<file path="src/rtl/wide_addsub_pkg.sv">
// Shared types and defaults for the sequential wide adder/subtractor.
// Latency: n/a (types and constants only).
// Backpressure: n/a.
//
// Contents: FSM state enum, default operand/slice widths, result flag struct.
package wide_addsub_pkg;

  localparam int DEFAULT_W = 128;
  localparam int DEFAULT_N = 32;

  typedef enum logic [1:0] {
    IDLE = 2'd0,
    BUSY = 2'd1,
    DONE = 2'd2
  } state_e;

  typedef struct packed {
    logic n;
    logic z;
    logic c;
    logic v;
  } flags_t;

endpackage

</file>
<file path="src/rtl/addsub_slice.sv">
// One N-bit slice of the wide add/subtract datapath.
// Latency: combinational.
// Backpressure: none; the caller sequences slices.
//
// Ports: a, b (N-bit operands), cin (carry in), inv_b (use ~b for subtract),
//        sum (N-bit), cout (carry out), ovf (signed overflow if this is the top slice).
module addsub_slice #(
  parameter int N = 32
) (
  input  logic [N-1:0] a,
  input  logic [N-1:0] b,
  input  logic         cin,
  input  logic         inv_b,
  output logic [N-1:0] sum,
  output logic         cout,
  output logic         ovf
);

  logic [N-1:0] b_eff;

  always_comb begin
    b_eff       = inv_b ? ~b : b;
    {cout, sum} = {1'b0, a} + {1'b0, b_eff} + {{N{1'b0}}, cin};
    // Same-sign operands producing an opposite-sign result.
    ovf         = (a[N-1] == b_eff[N-1]) && (sum[N-1] != a[N-1]);
  end

endmodule

</file>
<file path="src/rtl/wide_addsub_seq.sv">
// Sequential W-bit add/subtract, one N-bit slice per cycle, LSB slice first.
// Latency: out_valid rises S=W/N cycles after the accept edge; one op per S+2 cycles.
// Backpressure: result held in DONE until out_ready; in_ready only while IDLE.
//
// Ports: clk, rst_n (synchronous, active-low), in_valid/in_ready + op_sub/a/b request,
//        out_valid/out_ready + result and n/z/c/v flags.
// Option: define WIDE_ADDSUB_SAT_EN to clamp overflowed results to signed max/min.
module wide_addsub_seq
  import wide_addsub_pkg::*;
#(
  parameter int W = DEFAULT_W,
  parameter int N = DEFAULT_N
) (
  input  logic         clk,
  input  logic         rst_n,
  input  logic         in_valid,
  output logic         in_ready,
  input  logic         op_sub,
  input  logic [W-1:0] a,
  input  logic [W-1:0] b,
  output logic         out_valid,
  input  logic         out_ready,
  output logic [W-1:0] result,
  output logic         n_flag,
  output logic         z_flag,
  output logic         c_flag,
  output logic         v_flag
);

  localparam int S    = W / N;
  localparam int IDXW = (S > 1) ? $clog2(S) : 1;
  localparam logic [IDXW-1:0] LAST_IDX = IDXW'(S - 1);

  state_e          state_q, state_d;
  logic [IDXW-1:0] idx_q, idx_d;
  logic            carry_q, carry_d;
  logic            op_q, op_d;
  logic [W-1:0]    a_q, a_d;
  logic [W-1:0]    b_q, b_d;
  logic [W-1:0]    res_q, res_d;
  logic            zacc_q, zacc_d;   // OR of all slices written so far
  flags_t          flags_q, flags_d;

  logic [N-1:0]    slice_a;
  logic [N-1:0]    slice_b;
  logic [N-1:0]    slice_sum;
  logic            slice_cout;
  logic            slice_ovf;

  assign slice_a = a_q[idx_q*N +: N];
  assign slice_b = b_q[idx_q*N +: N];

  addsub_slice #(.N(N)) u_slice (
    .a     (slice_a),
    .b     (slice_b),
    .cin   (carry_q),
    .inv_b (op_q),
    .sum   (slice_sum),
    .cout  (slice_cout),
    .ovf   (slice_ovf)
  );

  always_comb begin
    state_d = state_q;
    idx_d   = idx_q;
    carry_d = carry_q;
    op_d    = op_q;
    a_d     = a_q;
    b_d     = b_q;
    res_d   = res_q;
    zacc_d  = zacc_q;
    flags_d = flags_q;

    case (state_q)
      IDLE: begin
        if (in_valid) begin
          a_d     = a;
          b_d     = b;
          op_d    = op_sub;
          idx_d   = '0;
          zacc_d  = 1'b0;
          // Subtract is A + ~B + 1, so the +1 enters as the first carry-in.
          carry_d = op_sub;
          state_d = BUSY;
        end
      end

      BUSY: begin
        res_d[idx_q*N +: N] = slice_sum;
        zacc_d  = zacc_q | (|slice_sum);
        carry_d = slice_cout;
        idx_d   = idx_q + IDXW'(1);
        if (idx_q == LAST_IDX) begin
          idx_d     = '0;
          state_d   = DONE;
          flags_d.n = slice_sum[N-1];
          flags_d.z = ~(zacc_q | (|slice_sum));
          // For subtract the flag reports borrow, the inverse of carry-out.
          flags_d.c = op_q ^ slice_cout;
          flags_d.v = slice_ovf;
`ifdef WIDE_ADDSUB_SAT_EN
          // On overflow the true result has A's sign (both effective operands share it).
          if (slice_ovf) begin
            res_d     = {a_q[W-1], {(W-1){~a_q[W-1]}}};
            flags_d.n = a_q[W-1];
            flags_d.z = 1'b0;
          end
`endif
        end
      end

      DONE: begin
        if (out_ready) begin
          state_d = IDLE;
        end
      end

      default: state_d = IDLE;
    endcase
  end

  always_ff @(posedge clk) begin
    if (!rst_n) begin
      state_q <= IDLE;
      idx_q   <= '0;
      carry_q <= 1'b0;
      op_q    <= 1'b0;
      a_q     <= '0;
      b_q     <= '0;
      res_q   <= '0;
      zacc_q  <= 1'b0;
      flags_q <= '0;
    end else begin
      state_q <= state_d;
      idx_q   <= idx_d;
      carry_q <= carry_d;
      op_q    <= op_d;
      a_q     <= a_d;
      b_q     <= b_d;
      res_q   <= res_d;
      zacc_q  <= zacc_d;
      flags_q <= flags_d;
    end
  end

  assign in_ready  = (state_q == IDLE);
  assign out_valid = (state_q == DONE);
  assign result    = res_q;
  assign n_flag    = flags_q.n;
  assign z_flag    = flags_q.z;
  assign c_flag    = flags_q.c;
  assign v_flag    = flags_q.v;

endmodule
</file>
<file path="config.mk">
export PLATFORM = ihp-sg13g2
export DESIGN_NAME = wide_addsub_seq
export DESIGN_NICKNAME = d
export VERILOG_FILES = /design/src/rtl/wide_addsub_pkg.sv /design/src/rtl/addsub_slice.sv /design/src/rtl/wide_addsub_seq.sv
export SDC_FILE = /design/constraint.sdc
export NUM_CORES = 1
export LEC_CHECK = 0
export BUFFER_PORTS_ARGS = -buffer_cell sg13g2_buf_2
export CORE_ASPECT_RATIO = 1.5
export CORE_MARGIN = 35
export CORE_UTILIZATION = 30
export CTS_BUF_LIST = sg13g2_buf_8
export DETAILED_ROUTE_END_ITERATION = 10
export PLACE_DENSITY_LB_ADDON = 0.12
export REMOVE_ABC_BUFFERS = 1
export SLEW_MARGIN = 40
export SYNTH_ARGS = -nofsm -noshare
export SYNTH_HDL_FRONTEND = slang
export SYNTH_HIERARCHICAL = 1
export SYNTH_SLANG_ARGS = --single-unit
</file>
<file path="constraint.sdc">
create_clock -name clk -period 3.3 [get_ports clk]
set_input_delay 0.495 -clock clk [delete_from_list [all_inputs] [get_ports clk]]
set_output_delay 0.495 -clock clk [all_outputs]
set_load 0.01 [all_outputs]
</file>
Word level (Yosys, flattened, before mapping)
Index checks and enable logic that the tools add are counted.
{"block": "word_totals", "reg_bits": 395, "in_bits": 261, "output_inout_bits": 134, "word_cells": 53}
{"block": "op_classes", "addsub": 4, "eq_ne": 8, "shift": 4, "n_mux": 13, "n_bitwise": 4, "n_reduce_logical": 8}
{"operator": "128-bit by 8-bit variable part select with 32-bit output", "n": 2}
{"operator": "128-bit bitwise mux", "n": 1}
{"operator": "32-bit by 34-bit variable shift with 128-bit output, first input constant", "n": 1}
{"operator": "32-bit by 34-bit variable part select with 128-bit output", "n": 1}
{"operator": "7-bit negation with 34-bit output", "n": 1}
{"operator": "32-bit by 32-bit adder with 33-bit output", "n": 1}
{"operator": "33-bit by 1-bit adder with 33-bit output", "n": 1}
{"operator": "32-bit two-way mux", "n": 1}
{"operator": "32-bit inverter", "n": 1}
{"operator": "32-bit OR reduction", "n": 1}
{"operator": "2-bit two-way mux", "n": 5}
{"operator": "2-bit case mux with 3 select lines", "n": 1}
{"operator": "2-bit AND reduction", "n": 3}
{"operator": "2-bit equality test, second input constant", "n": 2}
{"operator": "2-bit != test, second input constant", "n": 2}
{"operator": "1-bit case mux with 2 select lines", "n": 2}
{"operator": "2-bit case mux with 2 select lines", "n": 1}
{"operator": "3-bit AND reduction", "n": 1}
{"operator": "2-bit by 1-bit adder with 2-bit output, second input constant", "n": 1}
{"operator": "2-bit by 1-bit equality test with 1-bit output, second input constant", "n": 1}
{"operator": "2-bit zero test", "n": 1}
{"operator": "1-bit two-way mux", "n": 2}
{"operator": "2-bit by 1-bit != test with 1-bit output, second input constant", "n": 1}
{"operator": "2-bit nonzero test", "n": 1}
{"operator": "other kinds (6)", "n": 6}

Longest topological paths before layout
Gate-level depths: netlist of run 1.
{"block": "depth", "word_depth": 8, "depth_mapped": 22, "depth_no_buf": 16}

Cells and area by module
The synthesis of run 1 kept the hierarchy.
{"mod": "wide_addsub_seq", "n_inst": 1, "cells_each": 1868, "area_each_um2": 35564.0}
{"mod": "addsub_slice", "n_inst": 1, "cells_each": 677, "area_each_um2": 6697.8}

Worst setup path before layout of run 1
OpenSTA, ideal clock, no wires.
{"block": "synth_timing", "path_type": "register to register", "startpoint": "register idx_q[0]", "endpoint": "register flags_q (netlist bit z_flag)", "setup_ps": 129, "arrival_ps": 2774, "t_required_ps": 3171, "setup_slack_ps": 397, "path_stages_with_launch": 21, "path_buffers": 4, "synth_period_minus_slack_ps": 2903, "cell_sequence": "dfrbpq_1 > buf_8 > buf_2 > mux4_1 > buf_1 > or2_1 > a22oi_1 > o21ai_1 > a21oi_1 > o21ai_1 > a221oi_1 > and4_1 > nor3_1 > nor4_1 > o21ai_1 > xnor2_1 > buf_2 > nor4_1 > nand4_1 > or2_1 > o21ai_1"}
{"block": "synth_via", "word_cells_on_any_way": 11}
{"item": "start: declaration", "line": "wide_addsub_seq.sv:35", "source": "logic [IDXW-1:0] idx_q, idx_d;"}
{"item": "start signal: assignment", "line": "wide_addsub_seq.sv:135", "source": "idx_q <= idx_d;"}
{"item": "128-bit by 8-bit variable part select with 32-bit output", "line": "wide_addsub_seq.sv:50", "source": "assign slice_a = a_q[idx_q*N +: N];"}
{"item": "via slice_a[12]", "line": "wide_addsub_seq.sv:44", "source": "logic [N-1:0] slice_a;"}
{"item": "32-bit by 32-bit adder with 33-bit output", "line": "addsub_slice.sv:23", "source": "{cout, sum} = {1'b0, a} + {1'b0, b_eff} + {{N{1'b0}}, cin};"}
{"item": "33-bit by 1-bit adder with 33-bit output", "line": "addsub_slice.sv:23"}
{"item": "via slice_sum[29]", "line": "wide_addsub_seq.sv:46", "source": "logic [N-1:0] slice_sum;"}
{"item": "32-bit OR reduction", "line": "wide_addsub_seq.sv:97", "source": "flags_d.z = ~(zacc_q | (|slice_sum));"}
{"item": "1-bit OR", "line": "wide_addsub_seq.sv:97"}
{"item": "1-bit inverter", "line": "wide_addsub_seq.sv:97"}
{"item": "end signal: assignment", "line": "wide_addsub_seq.sv:142", "source": "flags_q <= flags_d;"}
{"item": "end: declaration", "line": "wide_addsub_seq.sv:42", "source": "flags_t flags_q, flags_d;"}
The timed path passes the listed nets, and every way through them passes these cells.
A chain may end at the register's enable or synchronous reset.

Final worst setup path of run 1
{"block": "layout_timing", "startpoint": "register idx_q[1]", "endpoint": "register flags_q (netlist bit z_flag)"}
{"block": "layout_via", "elab_chain_len": 8, "word_cells_on_any_way": 11}
{"item": "128-bit by 8-bit variable part select with 32-bit output (*)", "line": "wide_addsub_seq.sv:51", "source": "assign slice_b = b_q[idx_q*N +: N];"}
{"item": "via slice_b[4]", "line": "wide_addsub_seq.sv:45", "source": "logic [N-1:0] slice_b;"}
{"item": "32-bit inverter", "line": "addsub_slice.sv:22", "source": "b_eff = inv_b ? ~b : b;"}
{"item": "32-bit two-way mux (*)", "line": "addsub_slice.sv:22"}
{"item": "32-bit by 32-bit adder with 33-bit output (*)", "line": "addsub_slice.sv:23"}
{"item": "33-bit by 1-bit adder with 33-bit output (*)", "line": "addsub_slice.sv:23"}
{"item": "via slice_sum[29]", "line": "wide_addsub_seq.sv:46"}
{"item": "32-bit OR reduction (*)", "line": "wide_addsub_seq.sv:97"}
{"item": "1-bit OR (*)", "line": "wide_addsub_seq.sv:97"}
{"item": "1-bit inverter (*)", "line": "wide_addsub_seq.sv:97"}
Mark *: on every way through the listed nets, which the timed path passes. The rest lies on a longest branch.

==> flow_summary.ini, run 1 <==
[synth]
syn_area_mm2 = 0.0423
synth_xor_area_share_pct = 3.61
yosys_warnings = 4
synth_common_cells = 418 x a21oi_1, 400 x nand2_1, 395 x dfrbpq_1
ys_seq_elements = 395
synth.avg_cell_area_um2 = 16.6
ys_types = 39
synthTopCellsByArea = dfrbpq_1 46%, a21oi_1 9.0%, nand2b_1 7.1%
yosysMostFrequentCell = a21oi_1
yosysTopAreaCellShare_pct = 45.8
synth_compound_area_share_pct = 15.3
syn_inst = 2545
synth_comb_area_leader = simple AND/OR/NAND/NOR gates
ys_seq_area_share_pct = 45.8
yosysTopAreaCell = dfrbpq_1
synth-simple-area-share_pct = 20.2
synth_top_flop_cell = dfrbpq_1
muxShareOfSynthArea_pct = 5.86

[floorplan]
die_x_um = 376
start_util_pct = 30.4
dieHeight_um = 530
dieArea_mm2 = 0.199
tapCellCount = 0
coreArea_mm2 = 0.139
ioPinCount = 395
fp-row-count = 120

[grt]
grt_pass1_vias = 21000
grt_usage_pct = 7.45
grt_max_degree = 9
grt_pass1_wl_mm = 167
grt.overflow.total = 0
antenna_found_initial = 0

[cells_and_area]
final_cells = 3524
fin_nets = 3779
regArea_mm2 = 0.0194
multi_input_area_mm2 = 0.0191
area_growth_pct = 17.8
antennaDiodeCount = 0
drive_gt1_share_pct = 17.1
fillers = 9180

[setup_path]
cp_max_fo = 8
end_kind = register
cpMostUsedCell = o21ai_1
worstPathArrival_ns = 3.28
worstPathCellList = buf_8, mux4_1, buf_1, a21oi_1, o21ai_1, nand2b_1, a221oi_1, o21ai_1, buf_2, o21ai_1, buf_2, and4_2, nor3_1, nor4_2, o21ai_1, xnor2_1, nor4_2, nand4_1, or2_1, o21ai_1
startpoint_type = register
cpPeakStageDelay_ns = 0.31
crit_slowest_cell = mux4_1
critical_path_required_ns = 3.51
path_class = register to register

[routing]
dr.pass1.iters = 5
dr_total_vias = 20100
routed.top_layer = Metal4
drt_wl_total_mm = 119
dr_wl_metal4_mm = 1.27
wl_per_cell_um = 33.7
vias_per_cell = 5.70
wl_metal3_mm = 55.5
ant_nets = 0
drc = 0
wl_metal2_mm = 62.0
drt_iter0_drc = 841

[clocking]
clk_latency_ns = 0.35
htree_levels = 3
clockRootBuffer = buf_8
clk_path_buf_depth = 3
clock-sinks = 395
cts_hold_buf = 0
cts_made_buffers = 59
clk_pin_slew_ns = 0.04
tritoncts = built

[power]
p_int_w = 0.00885
finalPower_w = 0.0112
p_comb_share_pct = 14.2
sw_frac_of_total_pct = 20.7
power.leakage_nw = 5730
irDropWorstVdd_uv = 2890
power_density_mw_per_mm2 = 224
switchingPower_w = 0.00231
sequentialPowerShare_pct = 61.2
pwr-share-clk_pct = 24.6

[worst_hold_path]
hp-class = register to register

[sta]
drv_slew = 0
hold_viol_final = 0
setup_viol = 0
clock_skew_ns = 0.0174
tns_ns = 0
max_slew_margin_pct = 74.2
tightest_slew_ns = 0.647
fmax_mhz = 326
drv_fanout = 0
layout_min_cycle_time_ns = 3.07
period_share_pct = 93.0

[run_status]
status = completed

[place]
dp.cells = 3399
numPortBuffers = 394
dp_hpwl_mm = 98.4
gp_congestion = 0.548

[run]
maxCapViolCount = 0
-- area by class of cell --
cell class | instances | area share, %
clock buffers | 65 | 3.08
clock inverters | 2 | 0.0328
inverters | 35 | 0.394
multi-input cells | 1851 | 38.4
flip-flops and latches | 395 | 38.9
tie cells | 395 | 5.76
repair buffers | 781 | 13.5
-- sequential cells by signal (all words and copies together) (netlist names) --
register / flops
zacc_q: 1
c_flag: 1
result: 128
idx_q: 2
n_flag: 1
b_q: 128
a_q: 128
carry_q: 1
z_flag: 1
state_q: 2
v_flag: 1
op_q: 1
-- cell usage in the layout (no fill, tap or decap), types with 2 or more instances in the layout --
master	netlist	layout
tiehi	1	395
nand4_1	8	8
o21ai_1	171	171
dfrbpq_2	0	2
nor3_2	1	4
nand2_2	32	32
dfrbpq_1	395	393
nand3_1	36	36
a21oi_1	418	414
nor4_2	1	9
nor3_1	37	34
a21oi_2	31	35
a21o_1	11	11
nand2_1	400	400
nand3b_1	2	2
mux4_1	64	64
xor2_1	33	33
buf_1	89	338
inv_2	2	3
nor2_1	43	42
inv_1	33	33
xnor2_1	72	72
nand2b_1	331	331
a22oi_1	27	27
nor2_2	4	5
and2_1	20	19
and3_1	5	5
buf_4	27	5
mux2_1	2	2
buf_8	66	77
nor2b_1	33	33
nor4_1	19	11
or2_1	24	24
a221oi_1	16	16
buf_2	70	425
or3_1	6	6
-- layer usage --
metal	up-vias	global-route usage, %
Metal3	248	12.6
Metal5	-	0
Metal4	0	0
Metal1	10500	-
Metal2	9333	17.6
-- power by group through the flow --
stage	logic [W]	registers, W	clock network, W
after global placement	0.00154	0.00691	0
after global routing	0.00176	0.00685	0.00300
after detailed placement	0.00156	0.00691	0
after floorplan	0.00127	0.00690	0
final	0.00158	0.00683	0.00275
after CTS	0.00157	0.00684	0.00281
-- logic make-up after synthesis --
| family | count (synthesis) |
|---|---|
| AOI/OAI and AO/OA | 674 |
| xor gates and xnor gates | 105 |
| buffers and inverters | 298 |
| DFF | 395 |
| muxes | 66 |
| other | 1 |
| and+or+nand+nor | 1006 |
-- through the flow --
stage	hold slack (ns)	utilization, %	area (um2)	setup WS (ns)
detailed placement	0.296	34.2	47500	-0.190
CTS	0.246	35.4	49200	0.0146
floorplan	0.283	-	41400	-1.91
global placement	0.292	34.2	47500	-0.173
global route	0.225	35.8	49800	-0.0115
finish	0.304	35.8	49800	0.229
-- worst paths after layout --
| kind | slack (ns) | end | cells past startpoint | start |
|---|---|---|---|---|
| max | 0.23 | z_flag | 20 | idx_q[1] |
| min | 0.30 | b_q[21] | 2 | b_q[21] |
| max reg2reg | 0.23 | z_flag | 20 | idx_q[1] |
| min reg2reg | 0.30 | b_q[21] | 2 | b_q[21] |
-- critical path, delay by kind of cell (launching register included) --
family | cells | cell delay, ns
AO/OA/AOI/OAI | 7 | 0.71
AND/OR/NAND/NOR | 7 | 1.09
buffers and inverters | 4 | 0.47
multiplexers | 1 | 0.31
flip-flops | 1 | 0.21
XOR/XNOR | 1 | 0.14
-- what timing repair did --
action	4_1_cts	5_1_grt
gates resized for setup	4	40
setup endpoints to repair	8	11
pin swaps	3	42
setup buffers	10	48
No activity file was read; power rests on OpenSTA's default activity.
==> run 2, diff against run 1 <==
Settings changed: CTS_BUF_LIST sg13g2_buf_8 to default.
==> run 2 against run 1 <==
Effect of this change:
- hold slack worse by 0.0045 ns
- global-route usage about the same
- sequential cell count stayed put
- register-to-register slack about the same
- fmax increased by 0.33%
- clock skew is 0.0055 ns lower
- cell area up 2.8%
- via count shrank 0.13%
- die area unchanged
- first-iteration DRC count decreased by 11%
- critical path depth up 1
- largest power group unchanged
==> flow_summary.ini, run 2 (synthesis results as in run 1) <==
[run_status]
status = completed

[floorplan]
die_x_um = 376
dieHeight_um = 530
tapCellCount = 0
start_util_pct = 30.4
ioPinCount = 395
coreArea_mm2 = 0.139
fp-row-count = 120
dieArea_mm2 = 0.199

[setup_path]
path_class = register to register
cp_max_fo = 8
crit_slowest_cell = mux4_1
worstPathCellList = buf_8, mux4_1, buf_1, a21oi_1, o21ai_1, nand2b_1, a221oi_1, o21ai_1, buf_2, o21ai_1, buf_2, nand4_1, a21oi_2, a21oi_1, nor3_1, xnor2_1, nor4_2, buf_2, nand4_1, or2_1, o21ai_1
cpMostUsedCell = o21ai_1
critical_path_required_ns = 3.47
end_kind = register
startpoint_type = register
cpPeakStageDelay_ns = 0.32
worstPathArrival_ns = 3.23

[routing]
ant_nets = 0
drt_iter0_drc = 751
vias_per_cell = 5.69
drt_wl_total_mm = 119
dr_total_vias = 20100
wl_per_cell_um = 33.7
dr.pass1.iters = 5
drc = 0

[power]
power.leakage_nw = 5690
irDropWorstVdd_uv = 7090
power_density_mw_per_mm2 = 251

[cells_and_area]
drive_gt1_share_pct = 17.0
fin_util_pct = 36.9
area_growth_pct = 21.1
antennaDiodeCount = 0
fin_nets = 3781
stdcell_area_mm2 = 0.0512
layout_common_cells = 423 x buf_2, 415 x a21oi_1, 400 x nand2_1
mostFrequentLayoutCell = buf_2
fillers = 9068
final_cells = 3525

[place]
dp_slack_ns = -0.190
dp_hpwl_mm = 98.4
dp.cells = 3399
gp_congestion = 0.548
numPortBuffers = 394
place_area_mm2 = 0.0475

[sta]
setup_ws_ns = 0.240
layout_min_cycle_time_ns = 3.06
tns_ns = 0
hold_viol_final = 0
setup_viol = 0
tightest_slew_ns = 0.631
max_slew_margin_pct = 74.8
period_share_pct = 92.7
drv_fanout = 0
fmax_mhz = 327
drv_slew = 0
clock_skew_ns = 0.0118

[clocking]
tritoncts = built
clk_pin_slew_ns = 0.03
cts_hold_buf = 0
clk_latency_ns = 0.31
cts_made_buffers = 59
clock-sinks = 395
clockRootBuffer = buf_16
htree_levels = 3
clk_path_buf_depth = 3

[grt]
grt_usage_pct = 7.46
grt_max_degree = 9
grt_pass1_wl_mm = 168
grt.overflow.total = 0
grt_pass1_vias = 21000
antenna_found_initial = 0

[worst_hold_path]
hp-class = register to register

[run]
maxCapViolCount = 0
## run 2: metrics by stage
step	hold WS (ns)	power, W
after floorplan	0.283	0.00817
after global placement	0.292	0.00845
after detailed placement	0.296	0.00846
after CTS	0.268	0.0129
after global routing	0.253	0.0133
final	0.300	0.0129
## run 2: path summary, 6_finish.rpt
kind	startpoint	endpoint	cells past startpoint	slack, ns
max	idx_q[1]	z_flag	21	0.24
min	b_q[21]	b_q[21]	2	0.30
max reg2reg	idx_q[1]	z_flag	21	0.24
min reg2reg	b_q[21]	b_q[21]	2	0.30
## run 2: cell type report
type	count	area (um2)	share of cell area [%]
clock buffer	66	2990	5.85
inverter	35	194	0.379
multi-input combinational	1851	19100	37.3
sequential	395	19400	37.8
tie	395	2870	5.60
timing repair buffer	783	6680	13.0
## run 2: worst max-delay path: cells and delay by family (launching register included)
family | cells | cell delay [ns]
mux | 1 | 0.32
flops | 1 | 0.22
buf+inv | 5 | 0.60
simple gates | 6 | 0.87
xor+xnor | 1 | 0.12
compound gates | 8 | 0.79
## run 2: routing by layer
layer / wire, um / global-route usage [%] / share of wire, %
Metal5: 8 / 0 / 0.0067
Metal4: 1300 / 0 / 1.1
Metal3: 55500 / 12.7 / 47
Metal2: 61900 / 17.6 / 52
## run 2: power breakdown
group / internal [W] / switching (W)
Clock: 0.00290 / 0.00153
Sequential: 0.00676 / 0.0000947
Combinational: 0.000657 / 0.000922
## run 2: timing repair
action,CTS,global route
gates resized for setup,3,34
setup buffers,9,51
pin swaps,3,41
endpoints found under the setup margin,6,11
==> run 3, diff against run 2 <==
Settings changed: ABC_AREA from default to 1, CORE_UTILIZATION 30 to 56.
==> run 3 against run 2 <==
Effect of this change:
- synthesized cell count fell by 7.4%
- via count fell by 8.6%
- non-clock buffer count fell by 102
- wire length fell by 21%
- sequential share of layout area rose by 4.4 points
- critical path depth rose by 20
- die area fell by 47%
- utilization rose by 36 points
- critical path type unchanged
- highest routed layer unchanged
==> flow_summary.ini, run 3 <==
[run_status]
status = completed

[setup_path]
worstPathArrival_ns = 3.39
reg2reg_from = idx_q[0]
path_class = register to register
cpPeakStageDelay_ns = 0.23
critical_path_required_ns = 3.46
startpoint_type = register
rr_worst_depth = 41
cpMostUsedCell = nand2_2
rr_endpoint = zacc_q
ff2ff_setup_slack_ns = 0.07
cp_max_fo = 5
crit_slowest_cell = dfrbpq_2
end_kind = register

[grt]
antenna_found_initial = 0
grt_pass1_wl_mm = 135
grt_pass1_vias = 18300
grt.overflow.total = 0
grt_max_degree = 9
grt_usage_pct = 11.2

[cells_and_area]
layout_common_cells = 470 x inv_1, 413 x a21oi_1, 406 x buf_2
drive_gt1_share_pct = 16.3
fillers = 3006
fin_nets = 3591
area_growth_pct = 27.4
mostFrequentLayoutCell = inv_1
antennaDiodeCount = 0

[clocking]
clockRootBuffer = buf_16
clk_pin_slew_ns = 0.03
cts_hold_buf = 0
clk_path_buf_depth = 3
tritoncts = built
clk_latency_ns = 0.29
cts_made_buffers = 59
htree_levels = 3
clock-sinks = 395

[synth]
synth_common_cells = 472 x inv_1, 414 x a21oi_1, 399 x o21ai_1
synth_xor_area_share_pct = 2.50
synthTopCellsByArea = dfrbpq_1 54%, a21oi_1 10%, o21ai_1 10%
synth.avg_cell_area_um2 = 15.3
ys_seq_area_share_pct = 53.7
synth_compound_area_share_pct = 24.4
yosys_warnings = 4
syn_inst = 2356
ys_types = 27
muxShareOfSynthArea_pct = 0
yosysTopAreaCell = dfrbpq_1
syn_area_mm2 = 0.0360
synth_top_flop_cell = dfrbpq_1
ys_seq_elements = 395
synth-simple-area-share_pct = 7.10
synth_comb_area_leader = compound AO/OA/AOI/OAI gates
yosysMostFrequentCell = inv_1
yosysTopAreaCellShare_pct = 53.7

[routing]
wl_per_cell_um = 28.0
dr_wl_metal4_mm = 2.93
wl_metal2_mm = 46.7
dr_total_vias = 18300
wl_metal3_mm = 43.7
dr.pass1.iters = 5
vias_per_cell = 5.50
drt_wl_total_mm = 93.3
drt_iter0_drc = 1025
drc = 0
ant_nets = 0

[power]
sw_frac_of_total_pct = 19.8
p_int_w = 0.0103
sequentialPowerShare_pct = 54.6
finalPower_w = 0.0128
pwr-share-clk_pct = 33.8
irDropWorstVdd_uv = 5790
p_comb_share_pct = 11.7
switchingPower_w = 0.00254
power_density_mw_per_mm2 = 280
power.leakage_nw = 1370

[sta]
rsz0062_at_grt = yes
tightest_slew_ns = 0.448
drv_slew = 0
layout_min_cycle_time_ns = 3.23
setup_viol = 0
fmax_mhz = 309
period_share_pct = 98.0
hold_ws_ns = 0.285
max_slew_margin_pct = 82.1
hold_viol_final = 0
drv_fanout = 0
clock_skew_ns = 0.00717

[floorplan]
dieHeight_um = 381
fp-row-count = 81
tapCellCount = 0
start_util_pct = 56.9
coreArea_mm2 = 0.0633
ioPinCount = 395
dieArea_mm2 = 0.106
die_x_um = 277

[worst_hold_path]
holdPathStages = 2
min_to = b_q[118]
worst_hold_startpoint = b_q[118]
hp-class = register to register

[place]
gp_congestion = 0.584
numPortBuffers = 394
dp_hpwl_mm = 77.6

[run]
maxCapViolCount = 0
run 3: cell types whose count changed after synthesis, sizes merged, moves of 64 or more:
cell and delta:
a22oi +100, inv +438, buf -101, mux4 -64, nand2b -317, o21ai +228
nand2 -254
run 3: area by class of cell:
| cell class | count | area [um2] | share of cell area, % |
|---|---|---|---|
| clock buffer | 66 | 2990 | 6.52 |
| inverter | 473 | 2590 | 5.64 |
| multi-input combinational | 1325 | 12300 | 26.9 |
| sequential | 395 | 19400 | 42.2 |
| tie | 395 | 2870 | 6.25 |
| timing repair buffer | 681 | 5750 | 12.5 |
run 3: power by group through the flow:
stage,Clock (W),Combinational (W),Sequential [W]
floorplan,0,0.000849,0.00702
global placement,0,0.00139,0.00705
detailed placement,0,0.00143,0.00705
CTS,0.00435,0.00145,0.00700
global route,0.00452,0.00167,0.00702
finish,0.00433,0.00150,0.00700
run 3: worst max-delay path: cells and delay by family (launching register included):
family	cells	cell delay [ns]
DFF	1	0.23
buffers and inverters	3	0.25
xor gates and xnor gates	2	0.33
and+or+nand+nor	33	2.07
AOI/OAI and AO/OA	3	0.21
run 3: timing repair:
| action | in CTS | in global routing |
|---|---|---|
| setup buffers | 7 | 29 |
| setup endpoints to repair | 6 | 37 |
| gates resized for setup | 8 | 27 |
| pin swaps | 4 | 19 |
run 3: cells by family (layout without fill, tap and decap cells):
kind of cell / Yosys count / in the layout
xor+xnor: 62 / 62
simple gates: 319 / 319
other cells: 1 / 395
buf+inv: 635 / 1220
flops: 395 / 395
compound gates: 944 / 944
run 3: worst max path at each step:
stage              from  endpoint  slack (ns)  cells past startpoint
6_report       idx_q[0]    zacc_q        0.07                     41
5_1_grt        idx_q[0]    zacc_q       -0.15                     38
4_1_cts        idx_q[0]    zacc_q       0.008                     42
3_5_place_dp   idx_q[1]    zacc_q       -0.18                     41
3_3_place_gp   idx_q[1]    zacc_q        0.13                     42
2_1_floorplan  in_valid    a_q[0]       -1.44                      3
run 3: through the flow:
step / worst slack [ns] / util, % / cell area, um2 / std cells / TNS [ns]
floorplan: -1.44 / - / 37100 / 2588 / -400.04
global placement: 0.131 / 67.1 / 42500 / 3234 / 0
detailed placement: -0.176 / 67.1 / 42500 / 3234 / -0.364
CTS: 0.00771 / 72.0 / 45600 / 3307 / 0
global route: -0.146 / 72.5 / 45900 / 3335 / -0.632
finish: 0.0671 / 72.5 / 45900 / 3335 / 0
run 3: layer usage:
metal   share of wire, %  global-route usage (%)  up-vias
Metal5             0.042                       0        -
Metal2                50                    26.5     8313
Metal1                 -                       -     9558
Metal4               3.1                   0.218        3
Metal3                47                    18.8      466
